==> src/rtl/ft_cmd_pkg.sv <==
// Shared opcodes, command-byte field positions and sequencer states for ft_cmd_sequencer.
package ft_cmd_pkg;

    localparam logic [1:0] OP_NOP   = 2'b00;
    localparam logic [1:0] OP_WRITE = 2'b01;
    localparam logic [1:0] OP_READ  = 2'b10;
    localparam logic [1:0] OP_START = 2'b11;

    localparam logic [1:0] RESP_TAG_DEFAULT = 2'b10;

    localparam int OP_HI   = 7;
    localparam int OP_LO   = 6;
    localparam int ADDR_HI = 5;
    localparam int ADDR_LO = 0;

    typedef enum logic [2:0] {
        S_IDLE,
        S_WDATA,
        S_RD,
        S_RDCAP,
        S_HDR,
        S_DATA,
        S_STREAM
    } state_t;

endpackage

==> src/rtl/ft_cmd_timer.sv <==
// WRITE-data timeout counter: cleared by i_load, counts while i_en, flags the final cycle.
// Only built when CMD_TIMEOUT_EN is defined; otherwise the sequencer has no timer at all.
`ifdef CMD_TIMEOUT_EN
module ft_cmd_timer #(
    parameter int TIMEOUT_CYCLES = 1000000,
    parameter int TIMEOUT_W      = 20
) (
    input  logic clk,
    input  logic rst_n,
    input  logic i_load,
    input  logic i_en,
    output logic o_expire
);

    logic [TIMEOUT_W-1:0] r_cnt;

    always_ff @(posedge clk or negedge rst_n) begin
        if (!rst_n) begin
            r_cnt <= '0;
        end else if (i_load) begin
            r_cnt <= '0;
        end else if (i_en) begin
            r_cnt <= r_cnt + TIMEOUT_W'(1);
        end
    end

    assign o_expire = i_en && (r_cnt == TIMEOUT_W'(TIMEOUT_CYCLES - 1));

endmodule
`endif

==> src/rtl/ft_cmd_sequencer.sv <==
// FT245 command sequencer: decodes rx command bytes into register accesses and readout starts,
// and arbitrates the tx FIFO between read responses and the pixel stream. Option: CMD_TIMEOUT_EN.
module ft_cmd_sequencer
    import ft_cmd_pkg::*;
#(
    parameter int         TIMEOUT_CYCLES = 1000000,
    parameter int         TIMEOUT_W      = 20,
    parameter logic [1:0] RESP_TAG       = RESP_TAG_DEFAULT
) (
    input  logic       clk,
    input  logic       rst_n,
    input  logic [7:0] rx_rdata,
    input  logic       rx_rempty,
    output logic       rx_rinc,
    output logic [7:0] tx_wdata,
    output logic       tx_winc,
    input  logic       tx_wfull,
    output logic [5:0] reg_addr,
    output logic [7:0] reg_wdata,
    output logic       reg_we,
    output logic       reg_re,
    input  logic [7:0] reg_rdata,
    output logic       readout_start,
    input  logic [7:0] pix_data,
    input  logic       pix_valid,
    input  logic       pix_last,
    output logic       pix_ready,
    output logic       cmd_busy,
    output logic [7:0] err_count
);

    if (2**TIMEOUT_W <= TIMEOUT_CYCLES) begin : g_bad_cfg
        $error("TIMEOUT_W is too narrow to hold TIMEOUT_CYCLES");
    end

    state_t     r_state, w_next;
    logic [5:0] r_addr;
    logic [7:0] r_wdata;
    logic [7:0] r_resp;
    logic [1:0] w_op;
    logic       w_expire;

    assign w_op     = rx_rdata[OP_HI:OP_LO];
    assign reg_addr = r_addr;
    assign cmd_busy = (r_state != S_IDLE);

    always_ff @(posedge clk or negedge rst_n) begin
        if (!rst_n) begin
            r_state <= S_IDLE;
        end else begin
            r_state <= w_next;
        end
    end

    always_comb begin
        w_next        = r_state;
        rx_rinc       = 1'b0;
        tx_winc       = 1'b0;
        tx_wdata      = 8'd0;
        reg_we        = 1'b0;
        reg_re        = 1'b0;
        reg_wdata     = r_wdata;
        readout_start = 1'b0;
        pix_ready     = 1'b0;
        case (r_state)
            S_IDLE: begin
                // Gated by rst_n so a non-empty FIFO cannot pop or start a frame during reset.
                if (!rx_rempty && rst_n) begin
                    rx_rinc = 1'b1;
                    case (w_op)
                        OP_NOP:   w_next = S_IDLE;
                        OP_WRITE: w_next = S_WDATA;
                        OP_READ:  w_next = S_RD;
                        OP_START: begin
                            readout_start = 1'b1;
                            w_next        = S_STREAM;
                        end
                    endcase
                end
            end
            S_WDATA: begin
                // A data byte present in the expiry cycle still completes the write.
                if (!rx_rempty) begin
                    rx_rinc   = 1'b1;
                    reg_we    = 1'b1;
                    reg_wdata = rx_rdata;
                    w_next    = S_IDLE;
                end else if (w_expire) begin
                    w_next = S_IDLE;
                end
            end
            S_RD: begin
                reg_re = 1'b1;
                w_next = S_RDCAP;
            end
            S_RDCAP: w_next = S_HDR;
            S_HDR: begin
                tx_wdata = {RESP_TAG, r_addr};
                if (!tx_wfull) begin
                    tx_winc = 1'b1;
                    w_next  = S_DATA;
                end
            end
            S_DATA: begin
                tx_wdata = r_resp;
                if (!tx_wfull) begin
                    tx_winc = 1'b1;
                    w_next  = S_IDLE;
                end
            end
            S_STREAM: begin
                pix_ready = ~tx_wfull;
                tx_wdata  = pix_data;
                tx_winc   = pix_valid & ~tx_wfull;
                if (pix_valid && !tx_wfull && pix_last) begin
                    w_next = S_IDLE;
                end
            end
            default: w_next = S_IDLE;
        endcase
    end

    always_ff @(posedge clk or negedge rst_n) begin
        if (!rst_n) begin
            r_addr  <= 6'd0;
            r_wdata <= 8'd0;
            r_resp  <= 8'd0;
        end else begin
            if (r_state == S_IDLE && rx_rinc) begin
                r_addr <= rx_rdata[ADDR_HI:ADDR_LO];
            end
            if (reg_we) begin
                r_wdata <= rx_rdata;
            end
            if (r_state == S_RDCAP) begin
                r_resp <= reg_rdata;
            end
        end
    end

`ifdef CMD_TIMEOUT_EN
    logic       w_load;
    logic       w_tmr_en;
    logic [7:0] r_err;

    assign w_load   = (r_state == S_IDLE) && rx_rinc && (w_op == OP_WRITE);
    assign w_tmr_en = (r_state == S_WDATA);

    ft_cmd_timer #(
        .TIMEOUT_CYCLES(TIMEOUT_CYCLES),
        .TIMEOUT_W     (TIMEOUT_W)
    ) u_timer (
        .clk     (clk),
        .rst_n   (rst_n),
        .i_load  (w_load),
        .i_en    (w_tmr_en),
        .o_expire(w_expire)
    );

    always_ff @(posedge clk or negedge rst_n) begin
        if (!rst_n) begin
            r_err <= 8'd0;
        end else if (w_tmr_en && rx_rempty && w_expire && r_err != 8'hFF) begin
            r_err <= r_err + 8'd1;
        end
    end

    assign err_count = r_err;
`else
    assign w_expire  = 1'b0;
    assign err_count = 8'd0;
`endif

endmodule
==> config.mk <==
export PLATFORM = ihp-sg13g2
export DESIGN_NAME = ft_cmd_sequencer
export DESIGN_NICKNAME = d
export VERILOG_FILES = /design/src/rtl/ft_cmd_pkg.sv /design/src/rtl/ft_cmd_timer.sv /design/src/rtl/ft_cmd_sequencer.sv
export SDC_FILE = /design/constraint.sdc
export NUM_CORES = 1
export LEC_CHECK = 0
export BUFFER_PORTS_ARGS = -buffer_cell sg13g2_buf_1
export CAP_MARGIN = 20
export CORE_MARGIN = 17
export CORE_UTILIZATION = 45
export DETAILED_ROUTE_END_ITERATION = 7
export HOLD_SLACK_MARGIN = 0.15
export PLACE_DENSITY = 0.77
export SKIP_CTS_REPAIR_TIMING = 1
export SLEW_MARGIN = 20
export SYNTH_ARGS = -nofsm -noshare
export SYNTH_HDL_FRONTEND = slang
export SYNTH_SLANG_ARGS = --single-unit
==> constraint.sdc <==
create_clock -name clk -period 2.05 [get_ports clk]
set_input_delay 0.41 -clock clk [delete_from_list [all_inputs] [get_ports clk]]
set_output_delay 0.41 -clock clk [all_outputs]
set_load 0.02 [all_outputs]
Word level (Yosys, flattened, before mapping)
Index checks and enable logic that the tools add are counted.

Eq/ne operators: 14. Muxes and demuxes: 21. Bitwise gates (word level): 2. Reduce and logical (&&, ||, !) cells: 11.

Operator list (number): $pmux 8 s3 (1); $pmux 3 s7 (1); $mux 8 (2); $mux 3 (5); $pmux 3 s4 (1); $ne 2x2->1 const B (5); $eq 3x3->1 const B (3); $mux 1 (9); $eq 3x2->1 const B (2); $reduce_and 5->1 (1); $eq 2x2->1 const B (2); $logic_and 1x1->1 (4); $pmux 1 s2 (2); $eq 3x1->1 const B (1); $logic_not 3->1 (1); $reduce_bool 3->1 (1); $eq 2x1->1 const B (1); $logic_not 1->1 (2); $logic_not 2->1 (1); $reduce_or 2->1 (1); $and 1x1->1 (1); $not 1->1 (1).

Bits in registers: 25. Bits of input ports: 30. Output and inout port bits: 37. Logic and storage cells: 52.

Longest topological paths before layout
Gate-level depths: netlist of run 1.

Word-level depth: 5. Gate-level depth with buffers: 5. Mapped depth without buffers: 4.

Worst setup path before layout of run 1
No wires, ideal clock.

Kind: input-to-output. Start: input port rx_rempty. End: output port reg_wdata[0]. Arrival: 0.870 ns. Data required time: 1.640 ns. Path slack: 0.770 ns. Stages: 3. Path buffers: 1. Cell sequence: or3_1 -> buf_2 -> mux2_1.

Word-level cells in the longest chain between the ends: 2.

Ends and longest elaborated chain: start, declared (line ft_cmd_sequencer.sv:13) `input logic rx_rempty,`; $mux 8 (line ft_cmd_sequencer.sv:83) `if (!rx_rempty) begin`; $mux 8 (line ft_cmd_sequencer.sv:65) `case (r_state)`; end, declared (line ft_cmd_sequencer.sv:19) `output logic [7:0] reg_wdata,`.

No other way between the ends.

Worst setup path after layout of run 1
Start: register r_state[0]. End: output port reg_wdata[2].

Word-level cells in the longest chain between the ends: 2.

Ends and longest elaborated chain: start, declared (line ft_cmd_sequencer.sv:36) `state_t r_state, w_next;`; start signal, assigned (line ft_cmd_sequencer.sv:51) `r_state <= w_next;`; $eq 3x1->1 (line ft_cmd_sequencer.sv:65); $mux 8 (line ft_cmd_sequencer.sv:65).

No other way between the ends.

==> impl_metrics.prom, run 1 <==
# TYPE chip_impl_metric gauge
chip_impl_info{name="cts_root_buffer",value="sg13g2_buf_4"} 1
chip_impl_info{name="worst_hold_path_type",value="reg -> reg"} 1
chip_impl_metric{name="leakagePower",unit="uW"} 0.140
chip_impl_metric{name="remaining_drcs",unit=""} 0
chip_impl_metric{name="grt_start_max_net_pins",unit=""} 9
chip_impl_metric{name="layoutNonFillerInstCount",unit=""} 193
chip_impl_metric{name="drtIter0Drc",unit=""} 50
chip_impl_metric{name="hold_viol_final",unit=""} 0
chip_impl_metric{name="mappedNetlistArea",unit="um^2"} 2360
chip_impl_metric{name="netSwitchingFraction",unit=""} 0.296
chip_impl_info{name="crit_top_cell",value="sg13g2_buf_1"} 1
chip_impl_metric{name="share_seq_of_total_power",unit=""} 0.530
chip_impl_metric{name="power.switching",unit="uW"} 595
chip_impl_metric{name="clock-skew-final",unit="ns"} 0.00571
chip_impl_metric{name="fin_crit",unit="ns"} 1.74
chip_impl_metric{name="timing.setup.tns",unit="ns"} 0
chip_impl_metric{name="grt_pass1_vias",unit=""} 1190
chip_impl_metric{name="area_growth_syn_to_layout",unit="%"} 22.0
chip_impl_metric{name="antenna_found_initial",unit=""} 0
chip_impl_metric{name="average_routed_wire_per_standard_cell",unit="um"} 27.6
chip_impl_metric{name="ir_worst_vdd",unit="V"} 0.00455
chip_impl_metric{name="comb_power_share",unit=""} 0.371
chip_impl_metric{name="nFillCells",unit=""} 273
chip_impl_metric{name="timing.final.crit_share",unit=""} 0.846
chip_impl_metric{name="tapCellCount",unit=""} 0
chip_impl_metric{name="dieArea",unit="um^2"} 11300
chip_impl_metric{name="clk_latency",unit="ns"} 0.19
chip_impl_info{name="status",value="finished, final reports clean"} 1
chip_impl_metric{name="synthCells",unit=""} 123
chip_impl_metric{name="globalplace.congestion",unit=""} 0.521
chip_impl_metric{name="path_clk_slew",unit="ns"} 0.05
chip_impl_metric{name="cp.arrival",unit="ns"} 1.33
chip_impl_metric{name="finalHoldWorstSlack",unit="ns"} 0.322
chip_impl_metric{name="final_max_slew_viol_count",unit=""} 0
chip_impl_metric{name="slew_headroom",unit=""} 0.873
chip_impl_metric{name="combined_area_of_the_multi_input_logic_cells",unit="um^2"} 967
chip_impl_info{name="critPathKind",value="reg -> out"} 1
chip_impl_metric{name="floorplan.initialDensity",unit=""} 0.481
chip_impl_metric{name="drv_cap",unit=""} 0
chip_impl_metric{name="detailed_place_hpwl",unit="um"} 4510
chip_impl_metric{name="core_rows",unit=""} 18
chip_impl_metric{name="power.total",unit="uW"} 2010
chip_impl_metric{name="grt_pass1_wl",unit="um"} 8140
chip_impl_metric{name="synth-seq-area-share",unit=""} 0.520
chip_impl_metric{name="drv_fanout",unit=""} 0
chip_impl_metric{name="antennaDiodeCount",unit=""} 0
chip_impl_metric{name="fmax",unit="GHz"} 0.576
chip_impl_metric{name="placeable_core_region",unit="um^2"} 4900
chip_impl_metric{name="avgSynthCellArea",unit="um^2"} 19.1
chip_impl_metric{name="floorplan.die.height",unit="um"} 106
chip_impl_metric{name="route.antenna.remaining_nets",unit=""} 0
chip_impl_metric{name="final-setup-viol-count",unit=""} 0
chip_impl_info{name="timing.critical_path.slowest_stage_cell",value="sg13g2_dfrbpq_1"} 1
chip_impl_info{name="cts_tree",value="built"} 1
chip_impl_metric{name="overflow_left_after_global_routing",unit=""} 0
chip_impl_metric{name="vias",unit=""} 1118
chip_impl_metric{name="grt_util_all_layers",unit=""} 0.0677
chip_impl_metric{name="number_of_placed_instances_with_taps_included",unit=""} 185
chip_impl_info{name="endpoint_kind",value="output pin"} 1
chip_impl_info{name="worstSetupStartpointType",value="flop"} 1
chip_impl_metric{name="die-width",unit="um"} 106
chip_impl_metric{name="stdcell_area",unit="um^2"} 2870
chip_impl_metric{name="viasPerCell",unit=""} 5.79
chip_impl_metric{name="top_level_ports",unit=""} 67
chip_impl_info{name="grt_setup_unrepaired",value="no"} 1
chip_impl_metric{name="yosysUniqueCellTypes",unit=""} 22
chip_impl_metric{name="critPathMaxStageDelay",unit="ns"} 0.26
chip_impl_metric{name="ys_seq_elements",unit=""} 25
chip_impl_metric{name="worst-path-max-fanout",unit=""} 8
chip_impl_metric{name="clock_tree.htree_level_count",unit=""} 2
chip_impl_metric{name="worst_slew_pin_slew",unit="ns"} 0.320
chip_impl_metric{name="p_clk_frac",unit=""} 0.099
chip_impl_info{name="cp_top_family",value="buffers and inverters"} 1
chip_impl_info{name="crit_path_cell_trace",value="inv_1 > or3_1 > buf_1 > mux2_1 > buf_1"} 1
chip_impl_metric{name="dpl_cell_area",unit="um^2"} 2780
chip_impl_metric{name="tritoncts_num_sinks",unit=""} 25
chip_impl_metric{name="power.internal",unit="uW"} 1410
chip_impl_metric{name="critPathRequiredTime",unit="ns"} 1.64
chip_impl_metric{name="wl",unit="um"} 5340
chip_impl_metric{name="portBuffers",unit=""} 58
chip_impl_metric{name="layout-drive-gt1-share",unit=""} 0.0311
chip_impl_metric{name="critical_path_buf_inv_count",unit=""} 3
chip_impl_metric{name="drt_pre_antenna_iters",unit=""} 5
chip_impl_metric{name="powerDensity",unit="nW/um^2"} 699
chip_impl_metric{name="ctsLongestPathBuffers",unit=""} 2
chip_impl_metric{name="layout.nets",unit=""} 222
chip_impl_metric{name="cts_made_buffers",unit=""} 5
chip_impl_metric{name="seq_area",unit="um^2"} 1220
chip_impl_metric{name="ys_warn_count",unit=""} 1
==> path summary, 6_finish.rpt <==
kind,start,to,slack [ns],cells after the start
setup / recovery,r_state[0],reg_wdata[2],0.31,5
hold / removal,r_wdata[3],r_wdata[3],0.32,1
setup reg to reg,r_state[0],r_state[2],0.83,5
hold reg to reg,r_wdata[3],r_wdata[3],0.32,1
max in group asynchronous,rst_n,r_resp[2],0.99,3
min in group asynchronous,rst_n,r_state[1],0.58,1
==> synthesized netlist by cell type, drive strengths merged <==
master	count	area share
a22oi	8	0.037
a21oi	4	0.015
dfrbpq	25	0.52
nand3	1	0.0039
or3	1	0.0054
a221oi	2	0.012
nand2	6	0.020
and3	1	0.0054
and2	2	0.0077
nand3b	1	0.0054
nor3	2	0.0077
or2	2	0.0077
nor2	13	0.040
inv	6	0.014
mux2	29	0.22
nor2b	2	0.0077
buf	14	0.052
tielo	1	0.0031
o21ai	3	0.012
==> metrics by stage <==
step	setup WS [ns]	util
CTS	0.290	0.586
floorplan	0.770	-
finish	0.315	0.586
global route	0.217	0.586
global placement	0.506	0.568
detailed placement	0.457	0.568
==> flip-flops by register name, indices dropped and copies added (netlist names) <==
name      count
r_wdata       8
r_resp        8
r_state       3
reg_addr      6
==> cells by family (layout without fill, tap and decap cells) <==
family	after synthesis	after routing	share of synthesized area
AO/OA/AOI/OAI	17	17	0.0762
buffers and inverters	20	83	0.0663
flip-flops	25	25	0.520
multiplexers	29	29	0.223
other	1	8	0.00308
AND/OR/NAND/NOR	31	31	0.111
==> power groups by stage <==
stage	clock network (uW)	logic, uW	registers (uW)
CTS	204	751	1070
global placement	0	722	1070
detailed placement	0	749	1080
floorplan	0	524	1080
global route	223	817	1090
finish	200	745	1070
==> routing by layer <==
metal	track usage	wire length [um]	up-vias
Metal1	-	-	571
Metal2	0.190	3040	515
Metal3	0.0927	2160	32
Metal4	0	135	0
Metal5	0	0	-
==> placed cells by master, fill, tap and decap left out, drive strengths merged <==
cell type  count
o21ai          3
and3           1
a221oi         2
a22oi          8
or3            1
nor2b          2
a21oi          4
nand3          1
and2           2
dfrbpq        25
tielo          8
nor2          13
nor3           2
or2            2
nand3b         1
inv            9
buf           74
mux2          29
nand2          6
==> layout make-up <==
type / count / area share
Clock buffer: 5 / 0.0253
Timing Repair Buffer: 69 / 0.174
Sequential cell: 25 / 0.426
Inverter: 6 / 0.0114
Tie cell: 8 / 0.0202
Clock inverter: 3 / 0.00569
Multi-Input combinational cell: 77 / 0.337
(Power assumes the default switching activity.)
==> inputs of run 2 (changes only) <==
--- a/config.mk
+++ b/config.mk
@@ -8,7 +8,7 @@
 export BUFFER_PORTS_ARGS = -buffer_cell sg13g2_buf_1
 export CAP_MARGIN = 20
 export CORE_MARGIN = 17
-export CORE_UTILIZATION = 45
+export CORE_UTILIZATION = 43
 export DETAILED_ROUTE_END_ITERATION = 7
 export HOLD_SLACK_MARGIN = 0.15
 export PLACE_DENSITY = 0.77
==> constraint.sdc (replaced) <==
create_clock -name clk -period 1.4 [get_ports clk]
set_input_delay 0.28 -clock clk [delete_from_list [all_inputs] [get_ports clk]]
set_output_delay 0.28 -clock clk [all_outputs]
set_load 0.02 [all_outputs]
==> run 2 against run 1 <==
Setup slack got worse by 0.30 ns. Routed wire length shrank 0.82%. Clock skew is 0.0025 ns lower. Total power grew 52%. Die area increased by 3.1%. Largest cell class unchanged.
==> impl_metrics.prom, run 2 (synthesis results as in run 1) <==
# TYPE chip_impl_metric gauge
chip_impl_metric{name="worst_slew_pin_slew",unit="ns"} 0.306
chip_impl_metric{name="average_routed_wire_per_standard_cell",unit="um"} 26.6
chip_impl_metric{name="slew_headroom",unit=""} 0.878
chip_impl_metric{name="core_rows",unit=""} 19
chip_impl_metric{name="fmax",unit="GHz"} 0.721
chip_impl_info{name="r2r_start",value="r_state[2]"} 1
chip_impl_metric{name="fin_ws",unit="ns"} 0.0131
chip_impl_metric{name="grt_util_all_layers",unit=""} 0.0638
chip_impl_metric{name="portBuffers",unit=""} 58
chip_impl_metric{name="worst-path-max-fanout",unit=""} 8
chip_impl_metric{name="stdcell_area",unit="um^2"} 2980
chip_impl_info{name="final_common_cell",value="sg13g2_buf_1"} 1
chip_impl_metric{name="wl_metal3",unit="um"} 2330
chip_impl_metric{name="ctsLongestPathBuffers",unit=""} 2
chip_impl_metric{name="top_level_ports",unit=""} 67
chip_impl_metric{name="placeable_core_region",unit="um^2"} 5270
chip_impl_metric{name="clk_latency",unit="ns"} 0.19
chip_impl_metric{name="viasPerCell",unit=""} 5.57
chip_impl_metric{name="ir_worst_vdd",unit="V"} 0.00681
chip_impl_metric{name="drv_cap",unit=""} 0
chip_impl_metric{name="layout-drive-gt1-share",unit=""} 0.116
chip_impl_metric{name="floorplan.die.height",unit="um"} 108
chip_impl_metric{name="tritoncts_num_sinks",unit=""} 25
chip_impl_metric{name="leakagePower",unit="uW"} 0.160
chip_impl_info{name="hold_path_startpoint",value="reg_rdata[4]"} 1
chip_impl_info{name="worst_hold_path_type",value="in -> reg"} 1
chip_impl_metric{name="final-setup-viol-count",unit=""} 0
chip_impl_metric{name="powerDensity",unit="nW/um^2"} 1020
chip_impl_metric{name="floorplan.initialDensity",unit=""} 0.447
chip_impl_metric{name="path_clk_slew",unit="ns"} 0.05
chip_impl_metric{name="grt_pass1_wl",unit="um"} 8110
chip_impl_metric{name="clock-skew-final",unit="ns"} 0.00321
chip_impl_info{name="endpoint_kind",value="output pin"} 1
chip_impl_metric{name="critPathRequiredTime",unit="ns"} 1.12
chip_impl_metric{name="layout.nets",unit=""} 228
chip_impl_metric{name="combined_area_of_the_multi_input_logic_cells",unit="um^2"} 974
chip_impl_metric{name="die-width",unit="um"} 108
chip_impl_metric{name="cts_made_buffers",unit=""} 5
chip_impl_metric{name="clock_tree.htree_level_count",unit=""} 2
chip_impl_metric{name="globalplace.congestion",unit=""} 0.521
chip_impl_metric{name="grt_pass1_vias",unit=""} 1231
chip_impl_metric{name="final_max_slew_viol_count",unit=""} 0
chip_impl_metric{name="timing.setup.tns",unit="ns"} 0
chip_impl_metric{name="grt.metal4_usage",unit=""} 0
chip_impl_metric{name="dieArea",unit="um^2"} 11700
chip_impl_metric{name="route.layer.metal2.wl",unit="um"} 2860
chip_impl_metric{name="overflow_left_after_global_routing",unit=""} 0
chip_impl_metric{name="hold_viol_final",unit=""} 0
chip_impl_metric{name="area_growth_syn_to_layout",unit="%"} 26.7
chip_impl_metric{name="grt_util_metal3",unit=""} 0.100
chip_impl_metric{name="placement.setup.worst_slack",unit="ns"} 0.124
chip_impl_info{name="busiest_layer",value="Metal2"} 1
chip_impl_metric{name="drtIter0Drc",unit=""} 35
chip_impl_info{name="mostFrequentLayoutCells",value="sg13g2_buf_1 (62), sg13g2_mux2_1 (29), sg13g2_dfrbpq_1 (23)"} 1
chip_impl_metric{name="regToRegSetupSlack",unit="ns"} 0.20
chip_impl_metric{name="dpl_cell_area",unit="um^2"} 2790
chip_impl_metric{name="worstHoldPathCells",unit=""} 2
chip_impl_info{name="regToRegEndpoint",value="reg_addr[0]"} 1
chip_impl_metric{name="antennaDiodeCount",unit=""} 0
chip_impl_info{name="status",value="finished, final reports clean"} 1
chip_impl_metric{name="remaining_drcs",unit=""} 0
chip_impl_metric{name="detailroute.wirelength.metal4",unit="um"} 95
chip_impl_info{name="cts_tree",value="built"} 1
chip_impl_info{name="hold-path-endpoint",value="r_resp[4]"} 1
chip_impl_metric{name="cp.arrival",unit="ns"} 1.11
chip_impl_info{name="critPathKind",value="reg -> out"} 1
chip_impl_metric{name="fin_crit",unit="ns"} 1.39
chip_impl_metric{name="reg2regPathDepth",unit=""} 7
chip_impl_metric{name="grt_start_max_net_pins",unit=""} 9
chip_impl_metric{name="tapCellCount",unit=""} 0
chip_impl_metric{name="final_core_util",unit=""} 0.566
chip_impl_info{name="cts_root_buffer",value="sg13g2_buf_4"} 1
chip_impl_metric{name="seq_area",unit="um^2"} 1230
chip_impl_metric{name="drt_pre_antenna_iters",unit=""} 4
chip_impl_metric{name="drv_fanout",unit=""} 0
chip_impl_metric{name="detailed_place_hpwl",unit="um"} 4390
chip_impl_metric{name="nFillCells",unit=""} 286
chip_impl_info{name="worstSetupStartpointType",value="flop"} 1
chip_impl_metric{name="route.antenna.remaining_nets",unit=""} 0
chip_impl_metric{name="timing.final.crit_share",unit=""} 0.991
chip_impl_metric{name="vias",unit=""} 1109
chip_impl_metric{name="grt_util_metal2",unit=""} 0.163
chip_impl_info{name="grt_setup_unrepaired",value="yes"} 1
chip_impl_metric{name="antenna_found_initial",unit=""} 0
chip_impl_metric{name="wl",unit="um"} 5290
[run 2: cell count changes in the layout (fill, tap and decap cells not counted), sizes merged]
cell  delta
buf      +6
[run 2: cell type report]
cell class	count	area share
repair buffers	75	0.202
tie cells	8	0.0195
inverters	6	0.0109
clock inverters	3	0.00547
clock buffers	5	0.0243
multi-input cells	77	0.326
flip-flops and latches	25	0.412
[run 2: through the flow]
stage,cells,hold slack (ns),power [uW]
2_1_floorplan,130,0.298,2340
3_3_place_gp,186,0.308,2630
3_5_place_dp,186,0.311,2660
4_1_cts,194,0.263,2960
5_1_grt,199,0.248,3220
6_report,199,0.269,3050
[run 2: worst max-delay path: stages (launching register included)]
cell and delay (ns):
sg13g2_dfrbpq_2 0.21, sg13g2_or2_1 0.13, sg13g2_or3_1 0.21, sg13g2_buf_8 0.11, sg13g2_mux2_1 0.16, sg13g2_buf_8 0.09
[run 2: power by group]
part | internal (uW) | total [uW] | switching, uW
sequential | 1440 | 1560 | 122
combinational | 589 | 1190 | 605
clock | 139 | 299 | 160
[run 2: worst max path at each step]
| stage | from | end | slack, ns |
|---|---|---|---|
| 2_1_floorplan | r_state[0] | tx_wdata[0] | 0.30 |
| 3_3_place_gp | rx_rempty | reg_wdata[3] | 0.16 |
| 3_5_place_dp | rx_rempty | reg_wdata[1] | 0.12 |
| 4_1_cts | r_state[2] | reg_wdata[1] | -0.07 |
| 5_1_grt | r_state[2] | reg_wdata[1] | -0.05 |
| 6_report | r_state[2] | reg_wdata[1] | 0.01 |
[run 2: routing by layer]
metal,vias to the layer above,part of all wire
Metal5,-,0
Metal4,0,0.018
Metal3,22,0.44
Metal2,505,0.54
Metal1,582,-
==> inputs of run 3 (changes only) <==
--- a/config.mk
+++ b/config.mk
@@ -7,11 +7,12 @@
 export LEC_CHECK = 0
 export BUFFER_PORTS_ARGS = -buffer_cell sg13g2_buf_1
 export CAP_MARGIN = 20
-export CORE_MARGIN = 17
-export CORE_UTILIZATION = 43
+export CORE_MARGIN = 35
+export CORE_UTILIZATION = 45
 export DETAILED_ROUTE_END_ITERATION = 7
 export HOLD_SLACK_MARGIN = 0.15
 export PLACE_DENSITY = 0.77
+export REMOVE_ABC_BUFFERS = 1
 export SKIP_CTS_REPAIR_TIMING = 1
 export SLEW_MARGIN = 20
 export SYNTH_ARGS = -nofsm -noshare
==> constraint.sdc (replaced) <==
create_clock -name clk -period 1.5 [get_ports clk]
set_input_delay 0.3 -clock clk [delete_from_list [all_inputs] [get_ports clk]]
set_output_delay 0.3 -clock clk [all_outputs]
set_load 0.02 [all_outputs]
==> run 3 against run 2 <==
Utilization grew 3.0 points. Clock skew grew 0.00095 ns. Cell count shrank 1.0%. Design area shrank 2.2%. Combinational power shrank 13%. Clock power shrank 6%. Largest cell class unchanged.
==> impl_metrics.prom, run 3 (synthesis results as in run 1) <==
# TYPE chip_impl_metric gauge
chip_impl_info{name="status",value="finished, final reports clean"} 1
chip_impl_metric{name="final_core_util",unit=""} 0.596
chip_impl_metric{name="placeable_core_region",unit="um^2"} 4900
chip_impl_info{name="final_common_cell",value="sg13g2_buf_1"} 1
chip_impl_metric{name="average_routed_wire_per_standard_cell",unit="um"} 32.3
chip_impl_metric{name="floorplan.die.height",unit="um"} 142
chip_impl_info{name="grt_setup_unrepaired",value="yes"} 1
chip_impl_metric{name="detailed_place_hpwl",unit="um"} 5460
chip_impl_metric{name="leakagePower",unit="uW"} 0.140
chip_impl_metric{name="final_max_slew_viol_count",unit=""} 0
chip_impl_metric{name="layout-drive-gt1-share",unit=""} 0.0558
chip_impl_metric{name="top_level_ports",unit=""} 67
chip_impl_metric{name="grt_util_all_layers",unit=""} 0.0424
chip_impl_info{name="endpoint_kind",value="output pin"} 1
chip_impl_info{name="worst_hold_path_type",value="in -> reg"} 1
chip_impl_metric{name="tritoncts_num_sinks",unit=""} 25
chip_impl_metric{name="viasPerCell",unit=""} 5.66
chip_impl_metric{name="dieArea",unit="um^2"} 20300
chip_impl_metric{name="vias",unit=""} 1116
chip_impl_metric{name="fin_ws",unit="ns"} 0.0455
chip_impl_metric{name="grt_start_max_net_pins",unit=""} 9
chip_impl_metric{name="die-width",unit="um"} 142
chip_impl_metric{name="clock_tree.htree_level_count",unit=""} 2
chip_impl_metric{name="ctsLongestPathBuffers",unit=""} 2
chip_impl_metric{name="fin_crit",unit="ns"} 1.45
chip_impl_metric{name="drt_pre_antenna_iters",unit=""} 4
chip_impl_metric{name="critPathRequiredTime",unit="ns"} 1.20
chip_impl_info{name="critPathKind",value="reg -> out"} 1
chip_impl_metric{name="fmax",unit="GHz"} 0.688
chip_impl_metric{name="path_clk_slew",unit="ns"} 0.05
chip_impl_metric{name="cts_made_buffers",unit=""} 5
chip_impl_metric{name="worst-path-max-fanout",unit=""} 7
chip_impl_metric{name="drv_cap",unit=""} 0
chip_impl_metric{name="clk_latency",unit="ns"} 0.20
chip_impl_metric{name="overflow_left_after_global_routing",unit=""} 0
chip_impl_metric{name="floorplan.initialDensity",unit=""} 0.481
chip_impl_metric{name="powerDensity",unit="nW/um^2"} 954
chip_impl_metric{name="number_of_placed_instances_with_taps_included",unit=""} 187
chip_impl_info{name="cts_root_buffer",value="sg13g2_buf_4"} 1
chip_impl_metric{name="portBuffers",unit=""} 58
chip_impl_metric{name="grt_pass1_wl",unit="um"} 8880
chip_impl_metric{name="drv_fanout",unit=""} 0
chip_impl_metric{name="dpl_cell_area",unit="um^2"} 2800
chip_impl_metric{name="globalplace.congestion",unit=""} 0.543
chip_impl_metric{name="final-setup-viol-count",unit=""} 0
chip_impl_metric{name="worst_slew_pin_slew",unit="ns"} 0.307
chip_impl_metric{name="timing.setup.tns",unit="ns"} 0
chip_impl_metric{name="stdcell_area",unit="um^2"} 2920
chip_impl_metric{name="remaining_drcs",unit=""} 0
chip_impl_metric{name="placement.setup.worst_slack",unit="ns"} 0.132
chip_impl_metric{name="drtIter0Drc",unit=""} 64
chip_impl_metric{name="grt_pass1_vias",unit=""} 1154
chip_impl_metric{name="cp.arrival",unit="ns"} 1.15
chip_impl_metric{name="core_rows",unit=""} 18
chip_impl_metric{name="layoutNonFillerInstCount",unit=""} 197
chip_impl_metric{name="timing.final.crit_share",unit=""} 0.970
chip_impl_info{name="cts_tree",value="built"} 1
chip_impl_metric{name="clock-skew-final",unit="ns"} 0.00416
chip_impl_metric{name="tapCellCount",unit=""} 0
chip_impl_metric{name="route.antenna.remaining_nets",unit=""} 0
chip_impl_metric{name="wl",unit="um"} 6370
chip_impl_metric{name="layout.nets",unit=""} 226
chip_impl_metric{name="antenna_found_initial",unit=""} 0
chip_impl_metric{name="antennaDiodeCount",unit=""} 0
chip_impl_metric{name="ir_worst_vdd",unit="V"} 0.0103
chip_impl_info{name="worstSetupStartpointType",value="flop"} 1
chip_impl_metric{name="hold_viol_final",unit=""} 0
chip_impl_metric{name="slew_headroom",unit=""} 0.878
chip_impl_metric{name="area_growth_syn_to_layout",unit="%"} 23.9
chip_impl_info{name="mostFrequentLayoutCells",value="sg13g2_buf_1 (71), sg13g2_mux2_1 (29), sg13g2_dfrbpq_1 (24)"} 1
[run 3: cell count changes in the layout (fill, tap and decap cells not counted)]
cell             previous run  this run
sg13g2_buf_1               62        71
sg13g2_buf_2               10         1
sg13g2_buf_8                2         0
sg13g2_dfrbpq_1            23        24
sg13g2_dfrbpq_2             2         1
sg13g2_inv_1                9         8
sg13g2_inv_2                0         1
sg13g2_nor2_1              11        12
sg13g2_nor2_2               2         1
[run 3: final cells by class]
| type | count | area, um^2 |
|---|---|---|
| fill | 258 | 1980 |
| sequential | 25 | 1230 |
| multi-input combinational | 77 | 971 |
| timing repair buffer | 73 | 539 |
| clock buffer | 5 | 72.6 |
| tie | 8 | 58.1 |
| inverter | 6 | 34.5 |
| clock inverter | 3 | 16.3 |
[run 3: worst paths after layout]
| check | from | endpoint | slack (ns) | cells after the start |
|---|---|---|---|---|
| max in group asynchronous | rst_n | r_wdata[2] | 0.70 | 3 |
| worst max-delay path | r_state[0] | readout_start | 0.05 | 5 |
| worst min-delay path | reg_rdata[1] | r_resp[1] | 0.29 | 2 |
| worst max register to register | r_state[0] | reg_addr[0] | 0.29 | 6 |
| min in group asynchronous | rst_n | r_wdata[7] | 0.36 | 1 |
| worst min register to register | r_wdata[1] | r_wdata[1] | 0.32 | 1 |
[run 3: report_power, final]
part	switching, uW	internal [uW]
combinational	565	476
sequential	121	1340
clock	151	129
[run 3: per-layer routing]
layer	GRT usage	share of wire	routed length (um)	vias to the layer above
Metal3	0.0685	0.45	2850	32
Metal1	-	-	-	579
Metal4	0	0.026	164	0
Metal2	0.105	0.53	3350	505
Metal5	0	0	0	-
[run 3: critical path, cell delays in order (launching register included)]
cell and delay [ns]:
sg13g2_dfrbpq_2 0.23, sg13g2_buf_1 0.14, sg13g2_nor2_1 0.14, sg13g2_nand3b_1 0.20, sg13g2_nor2_1 0.09, sg13g2_buf_1 0.14
[run 3: through the flow]
| step | hold slack [ns] | total power [uW] |
|---|---|---|
| floorplan | 0.298 | 2140 |
| global placement | 0.308 | 2490 |
| detailed placement | 0.310 | 2520 |
| CTS | 0.281 | 2800 |
| global route | 0.275 | 2930 |
| finish | 0.285 | 2780 |
